This design was run with a modified .lib file in place of the original IHP SG13G2 PDK's. Gate delays, capacitances and power were changed (see the excerpt below), so these are not the results of the original IHP SG13G2. The PDK's .lef, .gds and wire RC files are unchanged.

**config.mk**
```make
export PLATFORM = ihp-sg13g2
export DESIGN_NAME = alu_op_decoder
export DESIGN_NICKNAME = d
export VERILOG_FILES = /design/src/rtl/alu_op_decoder.sv
export SDC_FILE = /design/constraint.sdc
export NUM_CORES = 1
export LEC_CHECK = 0
export BUFFER_PORTS_ARGS = -buffer_cell sg13g2_buf_2
export CAP_MARGIN = 5
export CELL_PAD_IN_SITES_DETAIL_PLACEMENT = 0
export CELL_PAD_IN_SITES_GLOBAL_PLACEMENT = 1
export CORE_MARGIN = 22
export CORE_UTILIZATION = 35
export CTS_CLUSTER_DIAMETER = 150
export DETAILED_ROUTE_END_ITERATION = 8
export LIB_FILES = /design/modified/sg13g2_stdcell_typ_1p20V_25C.lib
export PLACE_DENSITY_LB_ADDON = 0.08
export RECOVER_POWER = 50
export SLEW_MARGIN = 20
export SYNTH_ARGS = -nofsm -noshare
export SYNTH_HDL_FRONTEND = slang
export SYNTH_SLANG_ARGS = --single-unit
```
**constraint.sdc**
```tcl
create_clock -name clk -period 1.5 [get_ports clk]
set_input_delay 0.15 -clock clk [delete_from_list [all_inputs] [get_ports clk]]
set_output_delay 0.15 -clock clk [all_outputs]
set_load 0.05 [all_outputs]
```
**src/rtl/alu_op_decoder.sv**
```systemverilog
// Single-slot RV32I OP/OP-IMM decoder for the ALU, with a valid/ready handshake on both sides.
// Optional feature macro: ILLEGAL_CNT_EN adds a saturating illegal_cnt output.
module alu_op_decoder #(
    parameter int          XLEN       = 32,
    parameter int          RA_W       = 5,
    parameter logic [3:0]  ILLEGAL_OP = 4'b0000
) (
    input  logic            clk,
    input  logic            rst,
    input  logic            flush,
    input  logic            in_valid,
    output logic            in_ready,
    input  logic [31:0]     instr,
    output logic            out_valid,
    input  logic            out_ready,
    output logic [3:0]      alu_op,
    output logic [RA_W-1:0] rs1,
    output logic [RA_W-1:0] rs2,
    output logic [RA_W-1:0] rd,
    output logic            use_imm,
    output logic [XLEN-1:0] imm,
`ifdef ILLEGAL_CNT_EN
    output logic [15:0]     illegal_cnt,
`endif
    output logic            illegal
);

    localparam logic [6:0] OPC_OP     = 7'b0110011;
    localparam logic [6:0] OPC_OP_IMM = 7'b0010011;
    localparam logic [6:0] F7_BASE    = 7'b0000000;
    localparam logic [6:0] F7_ALT     = 7'b0100000;

    localparam logic [3:0] OP_ADD  = 4'b0000;
    localparam logic [3:0] OP_SUB  = 4'b0001;
    localparam logic [3:0] OP_SLT  = 4'b0010;
    localparam logic [3:0] OP_SLTU = 4'b0011;
    localparam logic [3:0] OP_AND  = 4'b0100;
    localparam logic [3:0] OP_OR   = 4'b0101;
    localparam logic [3:0] OP_XOR  = 4'b0110;
    localparam logic [3:0] OP_SLL  = 4'b0111;
    localparam logic [3:0] OP_SRL  = 4'b1000;
    localparam logic [3:0] OP_SRA  = 4'b1001;

    logic [2:0]      funct3;
    logic [6:0]      funct7;
    logic [3:0]      op_next;
    logic            use_imm_next;
    logic [XLEN-1:0] imm_next;
    logic            illegal_next;
    logic [RA_W-1:0] rs2_next;

    logic            valid_reg;
    logic [3:0]      op_reg;
    logic [RA_W-1:0] rs1_reg;
    logic [RA_W-1:0] rs2_reg;
    logic [RA_W-1:0] rd_reg;
    logic            use_imm_reg;
    logic [XLEN-1:0] imm_reg;
    logic            illegal_reg;
    logic            accept;

    assign funct3 = instr[14:12];
    assign funct7 = instr[31:25];

    always_comb begin
        op_next      = ILLEGAL_OP;
        use_imm_next = 1'b0;
        imm_next     = '0;
        illegal_next = 1'b1;
        if (instr[6:0] == OPC_OP) begin
            illegal_next = 1'b0;
            case ({funct7, funct3})
                {F7_BASE, 3'b000}: op_next = OP_ADD;
                {F7_BASE, 3'b001}: op_next = OP_SLL;
                {F7_BASE, 3'b010}: op_next = OP_SLT;
                {F7_BASE, 3'b011}: op_next = OP_SLTU;
                {F7_BASE, 3'b100}: op_next = OP_XOR;
                {F7_BASE, 3'b101}: op_next = OP_SRL;
                {F7_BASE, 3'b110}: op_next = OP_OR;
                {F7_BASE, 3'b111}: op_next = OP_AND;
                {F7_ALT,  3'b000}: op_next = OP_SUB;
                {F7_ALT,  3'b101}: op_next = OP_SRA;
                default:           illegal_next = 1'b1;
            endcase
        end else if (instr[6:0] == OPC_OP_IMM) begin
            illegal_next = 1'b0;
            use_imm_next = 1'b1;
            imm_next     = {{(XLEN-12){instr[31]}}, instr[31:20]};
            case (funct3)
                3'b000: op_next = OP_ADD;
                3'b010: op_next = OP_SLT;
                3'b011: op_next = OP_SLTU;
                3'b100: op_next = OP_XOR;
                3'b110: op_next = OP_OR;
                3'b111: op_next = OP_AND;
                3'b001: begin
                    imm_next = {{(XLEN-5){1'b0}}, instr[24:20]};
                    if (funct7 == F7_BASE) op_next = OP_SLL;
                    else                   illegal_next = 1'b1;
                end
                default: begin
                    imm_next = {{(XLEN-5){1'b0}}, instr[24:20]};
                    if (funct7 == F7_BASE)     op_next = OP_SRL;
                    else if (funct7 == F7_ALT) op_next = OP_SRA;
                    else                       illegal_next = 1'b1;
                end
            endcase
        end
        // Anything illegal is forwarded as a register-register ADD with no immediate
        if (illegal_next) begin
            op_next      = ILLEGAL_OP;
            use_imm_next = 1'b0;
            imm_next     = '0;
        end
    end

    assign rs2_next = use_imm_next ? '0 : instr[24:20];
    assign in_ready = ~flush & (~valid_reg | out_ready);
    assign accept   = in_valid & in_ready;

    always_ff @(posedge clk or posedge rst) begin
        if (rst) begin
            valid_reg   <= 1'b0;
            op_reg      <= '0;
            rs1_reg     <= '0;
            rs2_reg     <= '0;
            rd_reg      <= '0;
            use_imm_reg <= 1'b0;
            imm_reg     <= '0;
            illegal_reg <= 1'b0;
        end else if (flush) begin
            valid_reg <= 1'b0;
        end else if (accept) begin
            valid_reg   <= 1'b1;
            op_reg      <= op_next;
            rs1_reg     <= instr[19:15];
            rs2_reg     <= rs2_next;
            rd_reg      <= instr[11:7];
            use_imm_reg <= use_imm_next;
            imm_reg     <= imm_next;
            illegal_reg <= illegal_next;
        end else if (out_ready) begin
            valid_reg <= 1'b0;
        end
    end

`ifdef ILLEGAL_CNT_EN
    logic [15:0] illegal_cnt_reg;

    // A flushed slot is discarded, so it never counts even if out_ready was high
    always_ff @(posedge clk or posedge rst) begin
        if (rst) begin
            illegal_cnt_reg <= '0;
        end else if (valid_reg && out_ready && !flush && illegal_reg
                     && illegal_cnt_reg != 16'hFFFF) begin
            illegal_cnt_reg <= illegal_cnt_reg + 16'd1;
        end
    end

    assign illegal_cnt = illegal_cnt_reg;
`endif

    assign out_valid = valid_reg;
    assign alu_op    = op_reg;
    assign rs1       = rs1_reg;
    assign rs2       = rs2_reg;
    assign rd        = rd_reg;
    assign use_imm   = use_imm_reg;
    assign imm       = imm_reg;
    assign illegal   = illegal_reg;

endmodule

```
**ihp-sg13g2_excerpts/config.mk**
```make
# From ihp-sg13g2/config.mk (excerpt)
# A value set with ?= is a default, which the design's own settings replace.
export DONT_USE_CELLS += \
sg13g2_lgcp_1 \
sg13g2_sighold \
sg13g2_slgcp_1 \
sg13g2_dfrbp_2
export IO_PLACER_V ?= Metal2
export IO_PLACER_H ?= Metal3
export CORE_MARGIN ?= 17.5
export PLACE_DENSITY ?= 0.65
export MIN_ROUTING_LAYER    ?= Metal2
export MAX_ROUTING_LAYER    ?= Metal5
```
**ihp-sg13g2_excerpts/tech.lef**
```lef
# From ihp-sg13g2/lef/sg13g2_tech.lef (excerpt)
LAYER Metal2
  TYPE ROUTING ;
  DIRECTION VERTICAL ;
  PITCH 0.48 ;
  WIDTH 0.20 ;
END Metal2
LAYER Metal3
  TYPE ROUTING ;
  DIRECTION HORIZONTAL ;
  PITCH 0.42 ;
  WIDTH 0.20 ;
END Metal3
LAYER Metal4
  TYPE ROUTING ;
  DIRECTION VERTICAL ;
  PITCH 0.48 ;
  WIDTH 0.20 ;
END Metal4
LAYER Metal5
  TYPE ROUTING ;
  DIRECTION HORIZONTAL ;
  PITCH 0.42 ;
  WIDTH 0.20 ;
END Metal5
# From ihp-sg13g2/lef/sg13g2_stdcell.lef (excerpt)
SITE CoreSite
  CLASS CORE ;
  SIZE 0.48 BY 3.78 ;
END CoreSite
```
**ihp-sg13g2_excerpts/setRC.tcl**
```tcl
# From ihp-sg13g2/setRC.tcl (excerpt)
# kohm/um and pF/um, for estimates until the routed wires are extracted.
set_layer_rc -layer Metal2 -resistance 2.53519E-03 -capacitance 1.69121E-04
set_layer_rc -layer Metal3 -resistance 1.54329E-03 -capacitance 1.82832E-04
set_layer_rc -layer Metal4 -resistance 6.31424E-04 -capacitance 1.66454E-04
set_layer_rc -layer Metal5 -resistance 6.84051E-04 -capacitance 8.57431E-05
set_wire_rc -signal -resistance 2.07259E-03 -capacitance 1.73072E-04
set_wire_rc -clock -resistance 2.48603E-03 -capacitance 1.44812E-04
```
**ihp-sg13g2_excerpts/modified/cells.lib**
```liberty
/* Modified .lib (not the original IHP SG13G2 values) */
/* Excerpt of the modified library that the flow read. Cells: for some kinds of gate, the type with
   the most instances after synthesis of the first run. Some cells of the worst setup path after
   synthesis of the first run are included. Some of that path's arcs have their delay table, with
   only the index points near the path's slews and loads. The other tables are samples, cut to their
   first index points. Everything else is left out. */
/* /design/modified/sg13g2_stdcell_typ_1p20V_25C.lib (modified) */
library (sg13g2_stdcell_typ_1p20V_25C) {
  delay_model : table_lookup;
  capacitive_load_unit (1,pf);
  leakage_power_unit : "1pW";
  time_unit : "1ns";
  voltage_unit : "1V";
  nom_voltage : 1.2;
  power_lut_template (POWER_7x7ds1) {
    variable_1 : input_transition_time;
    variable_2 : total_output_net_capacitance;
  }
  lu_table_template (TIMING_DELAY_7x7ds1) {
    variable_1 : input_net_transition;
    variable_2 : total_output_net_capacitance;
  }
  power_lut_template (passive_POWER_7x1ds1) {
    variable_1 : input_transition_time;
  }
  cell (sg13g2_a22oi_1) {
    area : 10.8486;
    cell_leakage_power : 116.647;
    pin (Y) {
      direction : "output";
      function : "!((A1*A2)+(B1*B2))";
      timing () {
        related_pin : "A1";
        timing_sense : negative_unate;
        timing_type : combinational;
        cell_rise (TIMING_DELAY_7x7ds1) {
          index_1 ("0.0186, 0.0966");
          index_2 ("0.001, 0.0234");
          values ( \
            "0.0665126, 0.228226", \
            "0.100894, 0.269193" \
          );
        }
      }
    }
    pin (A1) {
      direction : "input";
      capacitance : 0.00328983;
    }
    pin (A2) {
      direction : "input";
      capacitance : 0.00328143;
    }
    pin (B1) {
      direction : "input";
      capacitance : 0.00322014;
    }
    pin (B2) {
      direction : "input";
      capacitance : 0.00319631;
    }
  }
  cell (sg13g2_and2_1) {
    area : 9.072;
    cell_leakage_power : 99.0792;
    pin (X) {
      direction : "output";
      function : "(A*B)";
      timing () {
        related_pin : "B";
        timing_sense : positive_unate;
        timing_type : combinational;
        cell_rise (TIMING_DELAY_7x7ds1) {
          index_1 ("0.3294, 0.6408");
          index_2 ("0.001, 0.0234, 0.039");
          values ( \
            "0.160927, 0.237949, 0.283755", \
            "0.20464, 0.289785, 0.335101" \
          );
        }
      }
    }
    pin (A) {
      direction : "input";
      capacitance : 0.00361044;
    }
    pin (B) {
      direction : "input";
      capacitance : 0.00360129;
    }
  }
  cell (sg13g2_buf_1) {
    area : 7.2576;
    cell_leakage_power : 97.079;
    pin (X) {
      direction : "output";
      function : "A";
      timing () {
        related_pin : "A";
        timing_sense : positive_unate;
        timing_type : combinational;
        cell_rise (TIMING_DELAY_7x7ds1) {
          index_1 ("0.0186, 0.0966");
          index_2 ("0.001, 0.0234");
          values ( \
            "0.0467188, 0.108396", \
            "0.0779958, 0.140274" \
          );
        }
      }
    }
    pin (A) {
      direction : "input";
      capacitance : 0.00244446;
    }
  }
  cell (sg13g2_dfrbpq_1) {
    area : 48.9888;
    cell_leakage_power : 321.625;
    pin (Q) {
      direction : "output";
      function : "IQ";
      timing () {
        related_pin : "CLK";
        timing_sense : non_unate;
        timing_type : rising_edge;
        cell_fall (TIMING_DELAY_7x7ds1) {
          index_1 ("0.0186, 0.0966");
          index_2 ("0.039, 0.0648");
          values ( \
            "0.324162, 0.400142", \
            "0.374532, 0.450472" \
          );
        }
      }
    }
    pin (CLK) {
      direction : "input";
      capacitance : 0.0034898;
      internal_power () {
        rise_power (passive_POWER_7x1ds1) {
          index_1 ("0.0186, 0.0966, 0.174");
          values ( \
            "0.012041, 0.0116199, 0.0116487" \
          );
        }
      }
    }
    pin (D) {
      direction : "input";
      capacitance : 0.00178872;
    }
    pin (RESET_B) {
      direction : "input";
      capacitance : 0.00640919;
    }
    ff (IQ,IQN) {
      clear : "RESET_B'";
      clocked_on : "CLK";
      next_state : "D";
    }
  }
  cell (sg13g2_inv_1) {
    area : 5.4432;
    cell_leakage_power : 39.062;
    pin (Y) {
      direction : "output";
      function : "!(A)";
      timing () {
        related_pin : "A";
        timing_sense : negative_unate;
        timing_type : combinational;
        cell_rise (TIMING_DELAY_7x7ds1) {
          index_1 ("0.0186, 0.0966");
          index_2 ("0.001, 0.0234, 0.039");
          values ( \
            "0.0195365, 0.0806521, 0.12173", \
            "0.0378417, 0.12101, 0.163725" \
          );
        }
      }
    }
    pin (A) {
      direction : "input";
      capacitance : 0.00321154;
    }
  }
  cell (sg13g2_mux2_1) {
    area : 18.144;
    cell_leakage_power : 142.877;
    pin (X) {
      direction : "output";
      function : "(!S*A0)+(S*A1)";
      timing () {
        related_pin : "A0";
        timing_sense : positive_unate;
        timing_type : combinational;
        cell_rise (TIMING_DELAY_7x7ds1) {
          index_1 ("0.0186, 0.0966");
          index_2 ("0.001, 0.0234, 0.039");
          values ( \
            "0.0972031, 0.184091, 0.238706", \
            "0.140898, 0.228195, 0.282929" \
          );
        }
      }
    }
    pin (A0) {
      direction : "input";
      capacitance : 0.00286397;
    }
    pin (A1) {
      direction : "input";
      capacitance : 0.00297115;
    }
    pin (S) {
      direction : "input";
      capacitance : 0.00520182;
    }
  }
  cell (sg13g2_nand2_1) {
    area : 7.2576;
    cell_leakage_power : 77.9958;
    pin (Y) {
      direction : "output";
      function : "!(A*B)";
      timing () {
        related_pin : "B";
        timing_sense : negative_unate;
        timing_type : combinational;
        cell_fall (TIMING_DELAY_7x7ds1) {
          index_1 ("0.0966, 0.174");
          index_2 ("0.001, 0.0234");
          values ( \
            "0.0871538, 0.240988", \
            "0.107998, 0.286684" \
          );
        }
      }
      internal_power () {
        related_pin : "B";
        rise_power (POWER_7x7ds1) {
          index_1 ("0.0186, 0.0966, 0.174");
          index_2 ("0.001, 0.0234");
          values ( \
            "0.00197569, 0.00212513", \
            "0.00182118, 0.00198725", \
            "0.00193902, 0.00192479" \
          );
        }
      }
    }
    pin (A) {
      direction : "input";
      capacitance : 0.00378057;
    }
    pin (B) {
      direction : "input";
      capacitance : 0.00390134;
    }
  }
  cell (sg13g2_nand2b_1) {
    area : 9.072;
    pin (Y) {
      direction : "output";
      function : "!(!A_N*B)";
      timing () {
        related_pin : "B";
        timing_sense : negative_unate;
        timing_type : combinational;
        cell_rise (TIMING_DELAY_7x7ds1) {
          index_1 ("0.174, 0.3294");
          index_2 ("0.001, 0.0234");
          values ( \
            "0.0966129, 0.245979", \
            "0.123599, 0.325285" \
          );
        }
      }
    }
    pin (A_N) {
      direction : "input";
      capacitance : 0.00293726;
    }
    pin (B) {
      direction : "input";
      capacitance : 0.00396323;
    }
  }
  cell (sg13g2_nor2_1) {
    area : 7.2576;
    cell_leakage_power : 90.3866;
    pin (Y) {
      direction : "output";
      function : "!(A+B)";
    }
    pin (A) {
      direction : "input";
      capacitance : 0.00346638;
    }
    pin (B) {
      direction : "input";
      capacitance : 0.00332773;
    }
  }
  cell (sg13g2_nor2b_1) {
    area : 9.072;
    pin (Y) {
      direction : "output";
      function : "!(A+!B_N)";
      timing () {
        related_pin : "B_N";
        timing_sense : positive_unate;
        timing_type : combinational;
        cell_rise (TIMING_DELAY_7x7ds1) {
          index_1 ("0.0966, 0.174");
          index_2 ("0.0234, 0.039, 0.0648");
          values ( \
            "0.213287, 0.29435, 0.428017", \
            "0.232853, 0.313888, 0.447651" \
          );
        }
      }
    }
    pin (A) {
      direction : "input";
      capacitance : 0.00333277;
    }
    pin (B_N) {
      direction : "input";
      capacitance : 0.00258316;
    }
  }
  cell (sg13g2_o21ai_1) {
    area : 9.072;
    cell_leakage_power : 75.984;
    pin (Y) {
      direction : "output";
      function : "!((A1+A2)*B1)";
      timing () {
        related_pin : "A2";
        timing_sense : negative_unate;
        timing_type : combinational;
        cell_rise (TIMING_DELAY_7x7ds1) {
          index_1 ("0.0966, 0.174");
          index_2 ("0.001, 0.0234");
          values ( \
            "0.116025, 0.332629", \
            "0.143275, 0.378569" \
          );
        }
      }
      internal_power () {
        related_pin : "B1";
        rise_power (POWER_7x7ds1) {
          index_1 ("0.0186, 0.0966, 0.174");
          index_2 ("0.001, 0.0234, 0.039");
          values ( \
            "0.00296896, 0.00386929, 0.00385593", \
            "0.00270009, 0.00345551, 0.00352383", \
            "0.00296003, 0.00320192, 0.00344096" \
          );
        }
      }
    }
    pin (A1) {
      direction : "input";
      capacitance : 0.00461902;
    }
    pin (A2) {
      direction : "input";
      capacitance : 0.00457662;
    }
    pin (B1) {
      direction : "input";
      capacitance : 0.00439719;
    }
  }
  cell (sg13g2_or2_1) {
    area : 9.072;
    cell_leakage_power : 66.6391;
    pin (X) {
      direction : "output";
      function : "(A+B)";
      timing () {
        related_pin : "A";
        timing_sense : positive_unate;
        timing_type : combinational;
        cell_rise (TIMING_DELAY_7x7ds1) {
          index_1 ("0.0186, 0.0966");
          index_2 ("0.001, 0.0234, 0.039");
          values ( \
            "0.05073, 0.110107, 0.149197", \
            "0.0841774, 0.144025, 0.183163" \
          );
        }
      }
    }
    pin (A) {
      direction : "input";
      capacitance : 0.00330813;
    }
    pin (B) {
      direction : "input";
      capacitance : 0.00307814;
    }
  }
  cell (sg13g2_xnor2_1) {
    area : 14.5152;
    cell_leakage_power : 204.505;
    pin (Y) {
      direction : "output";
      function : "!(A^B)";
      timing () {
        related_pin : "A";
        timing_sense : non_unate;
        timing_type : combinational;
        cell_rise (TIMING_DELAY_7x7ds1) {
          index_1 ("0.0186, 0.0966, 0.174");
          index_2 ("0.001, 0.0234");
          values ( \
            "0.0435169, 0.149132", \
            "0.0655502, 0.174866", \
            "0.0792378, 0.197094" \
          );
        }
      }
    }
    pin (A) {
      direction : "input";
      capacitance : 0.00573423;
    }
    pin (B) {
      direction : "input";
      capacitance : 0.00519008;
    }
  }
}
```
The following results are with the modified .lib, not the original.
# ---- Word-level counts from Yosys, hierarchy flattened
# Cells that the tools add are included.
dict set report totals {
  output_inout_bits 55
  regBits 54
  elab_cells 64
  input_bits 37
}
dict set report op_classes {
  n_reduce_logical 7
  bitwise 5
  n_eq_ne 18
  mux 26
}
# op count
set op_table {}
lappend op_table {{32-bit two-way mux} 4}
lappend op_table {{10-bit by 3-bit equality test with 1-bit output (second input constant)} 4}
lappend op_table {{4-bit one-hot mux with 9 select lines} 1}
lappend op_table {{4-bit one-hot mux with 7 select lines} 1}
lappend op_table {{10-bit by 2-bit equality test with 1-bit output (second input constant)} 2}
lappend op_table {{10-bit by 9-bit equality test with 1-bit output (second input constant)} 2}
lappend op_table {{4-bit two-way mux} 5}
lappend op_table {{7-bit by 6-bit equality test with 1-bit output (second input constant)} 2}
lappend op_table {{1-bit two-way mux} 12}
lappend op_table {{10-bit by 1-bit equality test with 1-bit output (second input constant)} 1}
lappend op_table {{10-bit logical NOT} 1}
lappend op_table {{10-bit OR reduction} 1}
lappend op_table {{3-bit equality test (second input constant)} 3}
lappend op_table {{7-bit by 5-bit equality test with 1-bit output (second input constant)} 1}
lappend op_table {{7-bit logical NOT} 1}
lappend op_table {{3-bit by 2-bit equality test with 1-bit output (second input constant)} 2}
lappend op_table {{6-bit OR reduction} 1}
lappend op_table {{5-bit two-way mux} 1}
lappend op_table {{3-bit by 1-bit equality test with 1-bit output (second input constant)} 1}
lappend op_table {{3-bit logical NOT} 1}
lappend op_table {{3-bit two-way mux} 1}
lappend op_table {{3-bit nonzero test} 1}
lappend op_table {{1-bit bitwise AND} 2}
lappend op_table {{1-bit inverter} 2}
lappend op_table {{other kinds (3)} 3}

# ---- Depth between registers and ports, before layout
# Gate-level depths: netlist of the first run.
dict set report logic_depth {
  depth_word 8
  ltp_mapped 6
  mapped_depth_nobuf 5
}

# ---- Worst setup path before layout of the first run
# No wires, ideal clock.
dict set report synth_path {
  path_kind {flip-flop to flip-flop}
  startpoint {reg valid_reg (netlist: out_valid)}
  endpoint {reg imm_reg[0] (netlist: imm[0])}
  path_buffers 0
  arrival_ns 1.439
  stages_incl_launch_ff 6
  path_slack_ns -0.124
  cell_sequence {dfrbpq_1 > nand2b_1 > nor2b_1 > and2_1 > nand2_1 > o21ai_1}
}
dict set report synth_between {
  elab_chain_len 5
}
# item line_no
set synth_lines {}
lappend synth_lines {{start, declared} 52} ;# logic valid_reg;
lappend synth_lines {{start signal, assigned} 123} ;# valid_reg <= 1'b0;
lappend synth_lines {{start signal, assigned} 132} ;# valid_reg <= 1'b0;
lappend synth_lines {{start signal, assigned} 134} ;# valid_reg <= 1'b1;
lappend synth_lines {{1-bit inverter} 118} ;# assign in_ready = ~flush & (~valid_reg | out_ready);
lappend synth_lines {{1-bit OR} 118}
lappend synth_lines {{1-bit bitwise AND} 118}
lappend synth_lines {{named net in_ready} 12} ;# output logic in_ready,
lappend synth_lines {{1-bit bitwise AND} 119} ;# assign accept = in_valid & in_ready;
lappend synth_lines {{2-bit AND reduction (no line)} n/a}
lappend synth_lines {{end signal, assigned} 140} ;# imm_reg <= imm_next;
lappend synth_lines {{end, declared} 58} ;# logic [XLEN-1:0] imm_reg;
# The timed path passes the listed nets, and every way through them passes these cells.
# A chain may end at the register's enable or synchronous reset.

# ---- Final worst setup path of the first run
dict set report layout_path {
  startpoint {reg valid_reg (netlist: out_valid)}
  endpoint {reg imm_reg[6] (netlist: imm[6])}
}
dict set report layout_between {
  elab_chain_len 5
}
# item line_no
set layout_lines {}
lappend layout_lines {{1-bit inverter} 118}
lappend layout_lines {{1-bit OR} 118}
lappend layout_lines {{1-bit bitwise AND} 118}
lappend layout_lines {{1-bit bitwise AND} 119}
lappend layout_lines {{2-bit AND reduction (no line)} n/a}
# Every way passes these cells.

# ---- Use of the excerpt's cells after synthesis of the first run
# cell count area_um2
set synth_cells_by_type {}
lappend synth_cells_by_type {dfrbpq_1 34 1665.6}
lappend synth_cells_by_type {nand2_1 27 196.0}
lappend synth_cells_by_type {o21ai_1 25 226.8}
lappend synth_cells_by_type {buf_1 24 174.2}
lappend synth_cells_by_type {inv_1 13 70.8}
lappend synth_cells_by_type {mux2_1 10 181.4}
lappend synth_cells_by_type {nor2_1 9 65.3}
lappend synth_cells_by_type {and2_1 4 36.3}
lappend synth_cells_by_type {xnor2_1 3 43.5}
lappend synth_cells_by_type {a22oi_1 3 32.5}
lappend synth_cells_by_type {nor2b_1 3 27.2}
lappend synth_cells_by_type {or2_1 2 18.1}
lappend synth_cells_by_type {nand2b_1 1 9.1}
lappend synth_cells_by_type {{other types (10)} 16 199.6}
lappend synth_cells_by_type {total 174 2946.5}

# ---- Cell delays on the worst setup path before layout of the first run
# No wires, ideal clock.
dict set report synth_launch {
  path_kind {flip-flop to flip-flop}
  launch_clk_at_ns 0.0000
}
# cell arc edge_in_out input_transition_ns load_pF arc_delay_ns out_arrival_ns
set synth_arcs {}
lappend synth_arcs {dfrbpq_1 CLK->Q rise->fall 0.0000 0.0538 0.3558 0.3558}
lappend synth_arcs {nand2b_1 B->Y fall->rise 0.2251 0.0100 0.1722 0.5280}
lappend synth_arcs {nor2b_1 B_N->Y rise->rise 0.1344 0.0537 0.3800 0.9079}
lappend synth_arcs {and2_1 B->X rise->rise 0.4060 0.0251 0.2557 1.1636}
lappend synth_arcs {nand2_1 B->Y rise->fall 0.1217 0.0086 0.1491 1.3128}
lappend synth_arcs {o21ai_1 A2->Y fall->rise 0.1035 0.0018 0.1260 1.4388}
dict set report synth_path_end {
  arrival_ns 1.4388
  required_time_ns 1.3148
  path_slack_ns -0.1240
}

The following results are with the modified .lib, not the original.
==> flow_summary.toml, run 1 <==
[floorplan]
rows = 24
die_h_um = 136
tap_cells = 0
initial_core_util_pct = 35.6
die-area_mm2 = 0.0184
core_mm2 = 0.00827
die_w_um = 136
ios = 92

[sta]
fin_skew_ns = 0.00464
fmax_mhz = 739
max_slew_margin_pct = 90.4
min_period_ns = 1.35
fin_crit_sh_pct = 90.2
tightest_slew_ns = 0.241
hold_viol_final = 0
rsz0062_at_grt = "false"
fin_tns_setup_ns = 0
drv_slew = 0
setup_violations = 0
drv_fanout = 0

[finish]
largest_register_ffs = 12
fill_cells = 539
syn_to_final_growth_pct = 32.6
mostFrequentLayoutCells = "67 x buf_2, 45 x buf_1, 33 x dfrbpq_1, 27 x nand2_1, 25 x o21ai_1"
drive_gt1_share_pct = 33.0
diodes = 0
postLayoutCellArea_mm2 = 0.00391
fin_nets = 309
mostFrequentLayoutCell = "buf_2"
final_cells = 276

[synth]
yosysUniqueCellTypes = 23
ys_ff_latch = 34
synth_area_mm2 = 0.00295
syn-num-nets = 211
ys_seq_area_share_pct = 56.5
synthFlopType = "dfrbpq_1"
postSynthCellCount = 174
synth.avg_cell_area_um2 = 16.9
synth-warning-count = 1

[placement]
place_inst = 261
dp_hpwl_mm = 5.97
placed_cell_area_mm2 = 0.00374
place.port_buffers = 91
gp_congestion = 0.574

[grt]
track_usage_pct = 5.46
grt_overflow = 0
grt_pass1_wl_mm = 10.4
antenna_found_initial = 0
grt_pass1_vias = 1537
grt_max_degree = 9

[clock_network]
clk_pin_slew_worst_paths_ns = 0.04
ctsResizeCount = 0
clockBufferDepth = 2
clock_latency_ns = 0.22
cts_setup_buffers = 0
cts_buffers = 9
hold_buffers = 0
cts_max_level = 3
cts_root_buf = "buf_4"
cts.sinks = 34
cts_tree = "done"

[setup_path]
cp_max_fo = 8
r2r_cells = 7
reg2reg_to = "imm[6]$_DFFE_PP0P_"
crit_required_ns = 1.53
worstSetupPathType = "reg -> reg"
critPathCaptureType = "flip-flop"
timing.rr.start = "out_valid$_DFFE_PP0P_"
cp-start-kind = "flip-flop"
arrival_ns = 1.38
r2r_setup_slack_ns = 0.15

[drt]
viasPerCell = 5.12
drcViolationCount = 0
vias = 1412
drt_iter0_drc = 56
route.final.wire_length_mm = 7.16
ant_nets = 0
avgRoutedWirePerCell_um = 25.9
first_pass_iters = 4

[min_path]
hold_class = "in -> reg"
worstHoldEndpoint = "out_valid$_DFFE_PP0P_"
hold_depth = 2
min_from = "flush"

[power]
p_per_area_mw_per_mm2 = 692
leakagePower_nw = 213
peakVddDrop_uv = 3630

[run_status]
outcome = "finished clean"

[run]
maxCapViolCount = 0
## where the power goes
group | switching, mW | internal, mW
clock | 0.256 | 0.636
combinational | 0.215 | 0.163
sequential | 0.0188 | 1.41
total | 0.489 | 2.21
## synth_stat cells, drive strengths merged (2+ instances only)
| master | number | area share [%] |
|---|---|---|
| nor4 | 2 | 1.1 |
| o21ai | 25 | 7.7 |
| nor2 | 11 | 3.0 |
| and2 | 5 | 1.6 |
| mux2 | 10 | 6.2 |
| or2 | 2 | 0.62 |
| nand4 | 3 | 1.1 |
| a22oi | 3 | 1.1 |
| dfrbpq | 34 | 57 |
| buf | 25 | 6.7 |
| a21oi | 2 | 0.62 |
| inv | 13 | 2.4 |
| xnor2 | 3 | 1.5 |
| nand2 | 30 | 7.8 |
| nor2b | 3 | 0.92 |
## layer usage
metal	vias up	GRT usage [%]	routed length [um]
Metal1	783	-	-
Metal2	619	13.5	3630
Metal3	10	8.93	3480
Metal4	0	0	45
Metal5	-	0	0
## per-stage QoR
stage               util (%)  worst slack [ns]  total power [mW]  hold WS [ns]
floorplan                  -             0.102              1.69         0.221
global placement        45.2            0.0892              1.86         0.319
detailed placement      45.2            0.0871              1.86         0.317
CTS                     47.8             0.126              2.76        0.0782
global route            47.2            0.0287              2.79        0.0747
finish                  47.2             0.148              2.70        0.0847
## how the worst max path moves through the flow
| stage | start | cells past startpoint | end |
|---|---|---|---|
| after floorplan | out_valid$_DFFE_PP0P_ | 5 | rd[0]$_DFFE_PP0P_ |
| after CTS | out_valid$_DFFE_PP0P_ | 7 | imm[6]$_DFFE_PP0P_ |
| after global placement | instr[31] | 7 | imm[4]$_DFFE_PP0P_ |
| after detailed placement | instr[31] | 7 | imm[2]$_DFFE_PP0P_ |
| final | out_valid$_DFFE_PP0P_ | 7 | imm[6]$_DFFE_PP0P_ |
| after global routing | out_valid$_DFFE_PP0P_ | 7 | imm[5]$_DFFE_PP0P_ |
## critical path: stages, from the launching register on
cell	delay, ns
dfrbpq_2	0.25
nand2b_1	0.14
nand3b_1	0.16
buf_2	0.15
buf_1	0.13
buf_2	0.15
nand2_1	0.12
o21ai_1	0.07
## cell type report
cell class              instances  area, um2  area share, %
flip-flops and latches         34       1670           42.7
repair buffers                112        934           23.9
multi-input cells             102       1020           26.0
inverters                      13       70.8           1.81
clock buffers                  15        218           5.57
## logic make-up (layout without fill, tap and decap cells)
group,Yosys count,in the layout,synth area share (%)
multiplexers,10,10,6.16
XOR/XNOR,3,3,1.48
AND/OR/NAND/NOR,58,58,16.8
buffers and inverters,38,140,9.11
flip-flops,34,34,56.5
AO/OA/AOI/OAI,31,31,9.91
Note: power is estimated with default switching activity, not from simulation.
==> run 2: changes to the inputs <==
--- a/config.mk
+++ b/config.mk
@@ -10,9 +10,10 @@
 export CELL_PAD_IN_SITES_DETAIL_PLACEMENT = 0
 export CELL_PAD_IN_SITES_GLOBAL_PLACEMENT = 1
 export CORE_MARGIN = 22
-export CORE_UTILIZATION = 35
+export CORE_UTILIZATION = 32
 export CTS_CLUSTER_DIAMETER = 150
 export DETAILED_ROUTE_END_ITERATION = 8
+export HOLD_SLACK_MARGIN = 0.02
 export LIB_FILES = /design/modified/sg13g2_stdcell_typ_1p20V_25C.lib
 export PLACE_DENSITY_LB_ADDON = 0.08
 export RECOVER_POWER = 50
The following results are with the modified .lib, not the original.
==> flow_summary.toml, run 2 (same netlist as run 1, synthesis figures left out) <==
[finish]
postLayoutCellArea_mm2 = 0.00392
syn_to_final_growth_pct = 33.1
mostFrequentLayoutCells = "66 x buf_2, 38 x buf_1, 34 x dfrbpq_1, 27 x nand2_1, 25 x o21ai_1"
fin_nets = 305
mostFrequentLayoutCell = "buf_2"
drive_gt1_share_pct = 34.2
final_cells = 272
fill_cells = 575
largest_register_ffs = 12
utilization_pct = 43.4
diodes = 0

[sta]
fin_skew_ns = 0.00316
tightest_slew_ns = 0.317
fmax_mhz = 763
rsz0062_at_grt = "false"
hold_viol_final = 0
drv_fanout = 0
drv_slew = 0
fin_tns_setup_ns = 0
setup_violations = 0
min_period_ns = 1.31
max_slew_margin_pct = 87.4
fin_crit_sh_pct = 87.4

[floorplan]
die-area_mm2 = 0.0196
rows = 25
ios = 92
initial_core_util_pct = 32.6
core_mm2 = 0.00903
tap_cells = 0
die_h_um = 140
die_w_um = 140

[clock_network]
cts_root_buf = "buf_4"
clk_pin_slew_worst_paths_ns = 0.04
ctsResizeCount = 0
cts_buffers = 9
clock_latency_ns = 0.21
cts_tree = "done"
cts_max_level = 3
cts.sinks = 34
clockBufferDepth = 2

[setup_path]
cp_max_fo = 4
arrival_ns = 1.35
cp-start-kind = "flip-flop"
reg2reg_to = "alu_op[3]$_DFFE_PP0P_"
critPathCaptureType = "flip-flop"
r2r_setup_slack_ns = 0.19
worstSetupPathType = "reg -> reg"
crit_required_ns = 1.54
r2r_cells = 5
timing.rr.start = "out_valid$_DFFE_PP0P_"

[power]
clockPowerShare_pct = 33.1
p_per_area_mw_per_mm2 = 692
leakagePower_nw = 252
finalPower_mw = 2.71
peakVddDrop_uv = 10300
power_frac_seq_pct = 52.8
swShare_pct = 18.3
p_switching_mw = 0.496
intPower_mw = 2.22
combPwrFrac_pct = 14.2

[drt]
drcViolationCount = 0
vias = 1408
first_pass_iters = 4
avgRoutedWirePerCell_um = 26.5
route.final.wire_length_mm = 7.21
ant_nets = 0
drt_iter0_drc = 65
viasPerCell = 5.18

[grt]
antenna_found_initial = 0
grt_overflow = 0
grt_pass1_wl_mm = 10.6
grt_pass1_vias = 1557
track_usage_pct = 5.11
grt_max_degree = 9

[run_status]
outcome = "finished clean"

[min_path]
min_from = "flush"
worstHoldEndpoint = "out_valid$_DFFE_PP0P_"
hold_depth = 2
hold_class = "in -> reg"

[placement]
dp_hpwl_mm = 5.95
place.port_buffers = 91
gp_congestion = 0.618
place_inst = 254
placed_cell_area_mm2 = 0.00372

[run]
maxCapViolCount = 0
==> run 2: worst max-delay path by stage <==
| stage | cells after the start | end | startpoint |
|---|---|---|---|
| global route | 5 | alu_op[3]$_DFFE_PP0P_ | out_valid$_DFFE_PP0P_ |
| detailed placement | 6 | use_imm$_DFFE_PP0P_ | instr[31] |
| finish | 5 | alu_op[3]$_DFFE_PP0P_ | out_valid$_DFFE_PP0P_ |
| global placement | 6 | use_imm$_DFFE_PP0P_ | instr[31] |
| CTS | 5 | imm[30]$_DFFE_PP0P_ | out_valid$_DFFE_PP0P_ |
| floorplan | 5 | rd[0]$_DFFE_PP0P_ | out_valid$_DFFE_PP0P_ |
==> run 2: critical path, cell delays in order (launching register included) <==
cell and delay, ns:
dfrbpq_1 0.25, nand2b_1 0.11, nand3b_1 0.25, nor2_2 0.16, nand4_1 0.27, o21ai_1 0.10
==> run 2: power by group through the flow <==
stage               registers, mW  clock network (mW)  logic [mW]
finish                       1.43               0.897       0.385
global route                 1.44               0.947       0.407
global placement             1.45                   0       0.416
CTS                          1.43               0.911       0.416
floorplan                    1.56                   0       0.129
detailed placement           1.45                   0       0.414
==> run 2: metal layers <==
layer,GRT usage [%],routed length (um),vias to the layer above
Metal5,0,0,-
Metal4,0,23,0
Metal3,8.75,3560,6
Metal2,12.1,3630,632
Metal1,-,-,770
==> run 2: what timing repair did <==
action,in CTS,in global routing
hold buffers,0,0
setup buffers,0,3
endpoints found under the setup margin,0,8
==> run 2: stage by stage <==
stage / setup WS [ns] / hold WS, ns
6_report: 0.190 / 0.0793
4_1_cts: 0.000459 / 0.0691
3_3_place_gp: 0.0160 / 0.307
2_1_floorplan: 0.102 / 0.221
5_1_grt: 0.0305 / 0.0687
3_5_place_dp: -0.0354 / 0.314
==> run 2: cell type report <==
cell class | instances | area (um2) | share of cell area, %
sequential | 34 | 1670 | 42.5
multi-input combinational | 102 | 1020 | 25.9
timing repair buffer | 108 | 951 | 24.2
clock buffer | 15 | 218 | 5.55
inverter | 13 | 70.8 | 1.80
==> run 3: changes to the inputs <==
--- a/config.mk
+++ b/config.mk
@@ -15,7 +15,7 @@
 export DETAILED_ROUTE_END_ITERATION = 8
 export HOLD_SLACK_MARGIN = 0.02
 export LIB_FILES = /design/modified/sg13g2_stdcell_typ_1p20V_25C.lib
-export PLACE_DENSITY_LB_ADDON = 0.08
+export PLACE_DENSITY_LB_ADDON = 0.15
 export RECOVER_POWER = 50
 export SLEW_MARGIN = 20
 export SYNTH_ARGS = -nofsm -noshare
The following results are with the modified .lib, not the original.
==> flow_summary.toml, run 3 (same netlist as run 1, synthesis figures left out) <==
[power]
finalPower_mw = 2.72
leakagePower_nw = 249
power_frac_seq_pct = 52.7
combPwrFrac_pct = 14.0
p_per_area_mw_per_mm2 = 694
swShare_pct = 18.0
clockPowerShare_pct = 33.3
intPower_mw = 2.23
p_switching_mw = 0.490
peakVddDrop_uv = 6350

[min_path]
hold_class = "in -> reg"

[setup_path]
worstSetupPathType = "reg -> reg"
cp_max_fo = 8
critical_path.cell_chain = "nand2b_1 > nand3b_1 > buf_2 > buf_1 > mux2_1"
slowest_delay_ns = 0.26
path_buf_inv = 2
cp_top_family = "buffers and inverters"
arrival_ns = 1.41
crit_required_ns = 1.55
slowest_stage = "dfrbpq_2"
cp-start-kind = "flip-flop"
critPathCaptureType = "flip-flop"

[sta]
setup_violations = 0
fin_skew_ns = 0.00344
fin_crit_sh_pct = 90.3
tightest_slew_ns = 0.242
fmax_mhz = 738
max_slew_margin_pct = 90.3
drv_fanout = 0
min_period_ns = 1.35
fin_tns_setup_ns = 0
hold_ws_ns = 0.0809
drv_slew = 0
rsz0062_at_grt = "false"
hold_viol_final = 0
final.setup.worst_slack_ns = 0.145

[finish]
fill_cells = 591
multi_input_area_mm2 = 0.00102
postLayoutCellArea_mm2 = 0.00392
mostFrequentLayoutCell = "buf_2"
mostFrequentLayoutCells = "66 x buf_2, 43 x buf_1, 33 x dfrbpq_1, 27 x nand2_1, 25 x o21ai_1"
fin_nets = 307
diodes = 0
largest_register_ffs = 12
utilization_pct = 43.4
drive_gt1_share_pct = 33.5
syn_to_final_growth_pct = 33.1
regArea_mm2 = 0.00167
final_cells = 275

[placement]
dp_hpwl_mm = 5.87
place_inst = 258
dp_slack_ns = -0.0453
place.port_buffers = 91
placed_cell_area_mm2 = 0.00373
gp_congestion = 0.557

[clock_network]
clockBufferDepth = 2
cts.sinks = 34
clock_latency_ns = 0.21
cts_buffers = 9
hold_buffers = 0
cts_root_buf = "buf_4"
cts_tree = "done"
cts_max_level = 3
clk_pin_slew_worst_paths_ns = 0.04

[drt]
drcViolationCount = 0
route.final.wire_length_mm = 7.04
ant_nets = 0
drt_iter0_drc = 59
vias = 1395
avgRoutedWirePerCell_um = 25.6
viasPerCell = 5.07
first_pass_iters = 4

[grt]
antenna_found_initial = 0
grt_pass1_wl_mm = 10.4
grt_max_degree = 9
use_metal2_pct = 13.7
busiest_layer = "Metal2"
use_metal3_pct = 7.45
grt_overflow = 0
use_metal4_pct = 0
grt_pass1_vias = 1494
track_usage_pct = 5.10

[floorplan]
ios = 92
die_w_um = 140
tap_cells = 0
die_h_um = 140
rows = 25
core_mm2 = 0.00903
initial_core_util_pct = 32.6
die-area_mm2 = 0.0196

[run]
maxCapViolCount = 0

[run_status]
outcome = "finished clean"
run 3: changes by cell type in the layout (fill, tap and decap cells not counted):
cell | before | now
buf_1 | 38 | 43
buf_8 | 2 | 1
dfrbpq_1 | 34 | 33
dfrbpq_2 | 0 | 1
buf_4 | 17 | 16
run 3: final timing paths:
path,from,endpoint,slack [ns],cells past startpoint
worst min-delay path,flush,out_valid$_DFFE_PP0P_,0.08,2
worst max register to register,out_valid$_DFFE_PP0P_,rd[3]$_DFFE_PP0P_,0.15,5
worst max-delay path,out_valid$_DFFE_PP0P_,rd[3]$_DFFE_PP0P_,0.15,5
worst min register to register,illegal$_DFFE_PP0P_,illegal$_DFFE_PP0P_,0.40,2
max in group asynchronous,rst,imm[30]$_DFFE_PP0P_,0.76,4
min in group asynchronous,rst,rd[4]$_DFFE_PP0P_,0.31,2
run 3: layout make-up:
class                           count  share of cell area [%]
Clock buffer                       16                    5.74
Inverter                           13                    1.80
Multi-Input combinational cell    102                    25.9
Sequential cell                    34                    42.5
Timing Repair Buffer              110                    24.0
run 3: metal layers:
layer | wire length [um] | part of all wire, % | up-vias
Metal1 | - | - | 779
Metal2 | 4030 | 57 | 604
Metal3 | 2950 | 42 | 12
Metal4 | 51 | 0.72 | 0
Metal5 | 0 | 0 | -
run 3: power by group through the flow:
stage	Sequential [mW]	Combinational, mW	Clock [mW]
2_1_floorplan	1.56	0.129	0
3_3_place_gp	1.45	0.414	0
3_5_place_dp	1.45	0.411	0
4_1_cts	1.43	0.412	0.923
5_1_grt	1.44	0.404	0.959
6_report	1.43	0.381	0.906
run 3: what timing repair did:
| action | CTS | global route |
|---|---|---|
| hold endpoints to repair | 0 | 0 |
| resized for setup | 0 | 0 |
| setup endpoints to repair | 0 | 6 |
| setup buffers | 0 | 1 |
run 3: worst register-to-register path: cells and delay by family (launching register included):
kind	cells	stage delay, ns
buffers and inverters	2	0.37
and+or+nand+nor	2	0.30
DFF	1	0.26
muxes	1	0.26
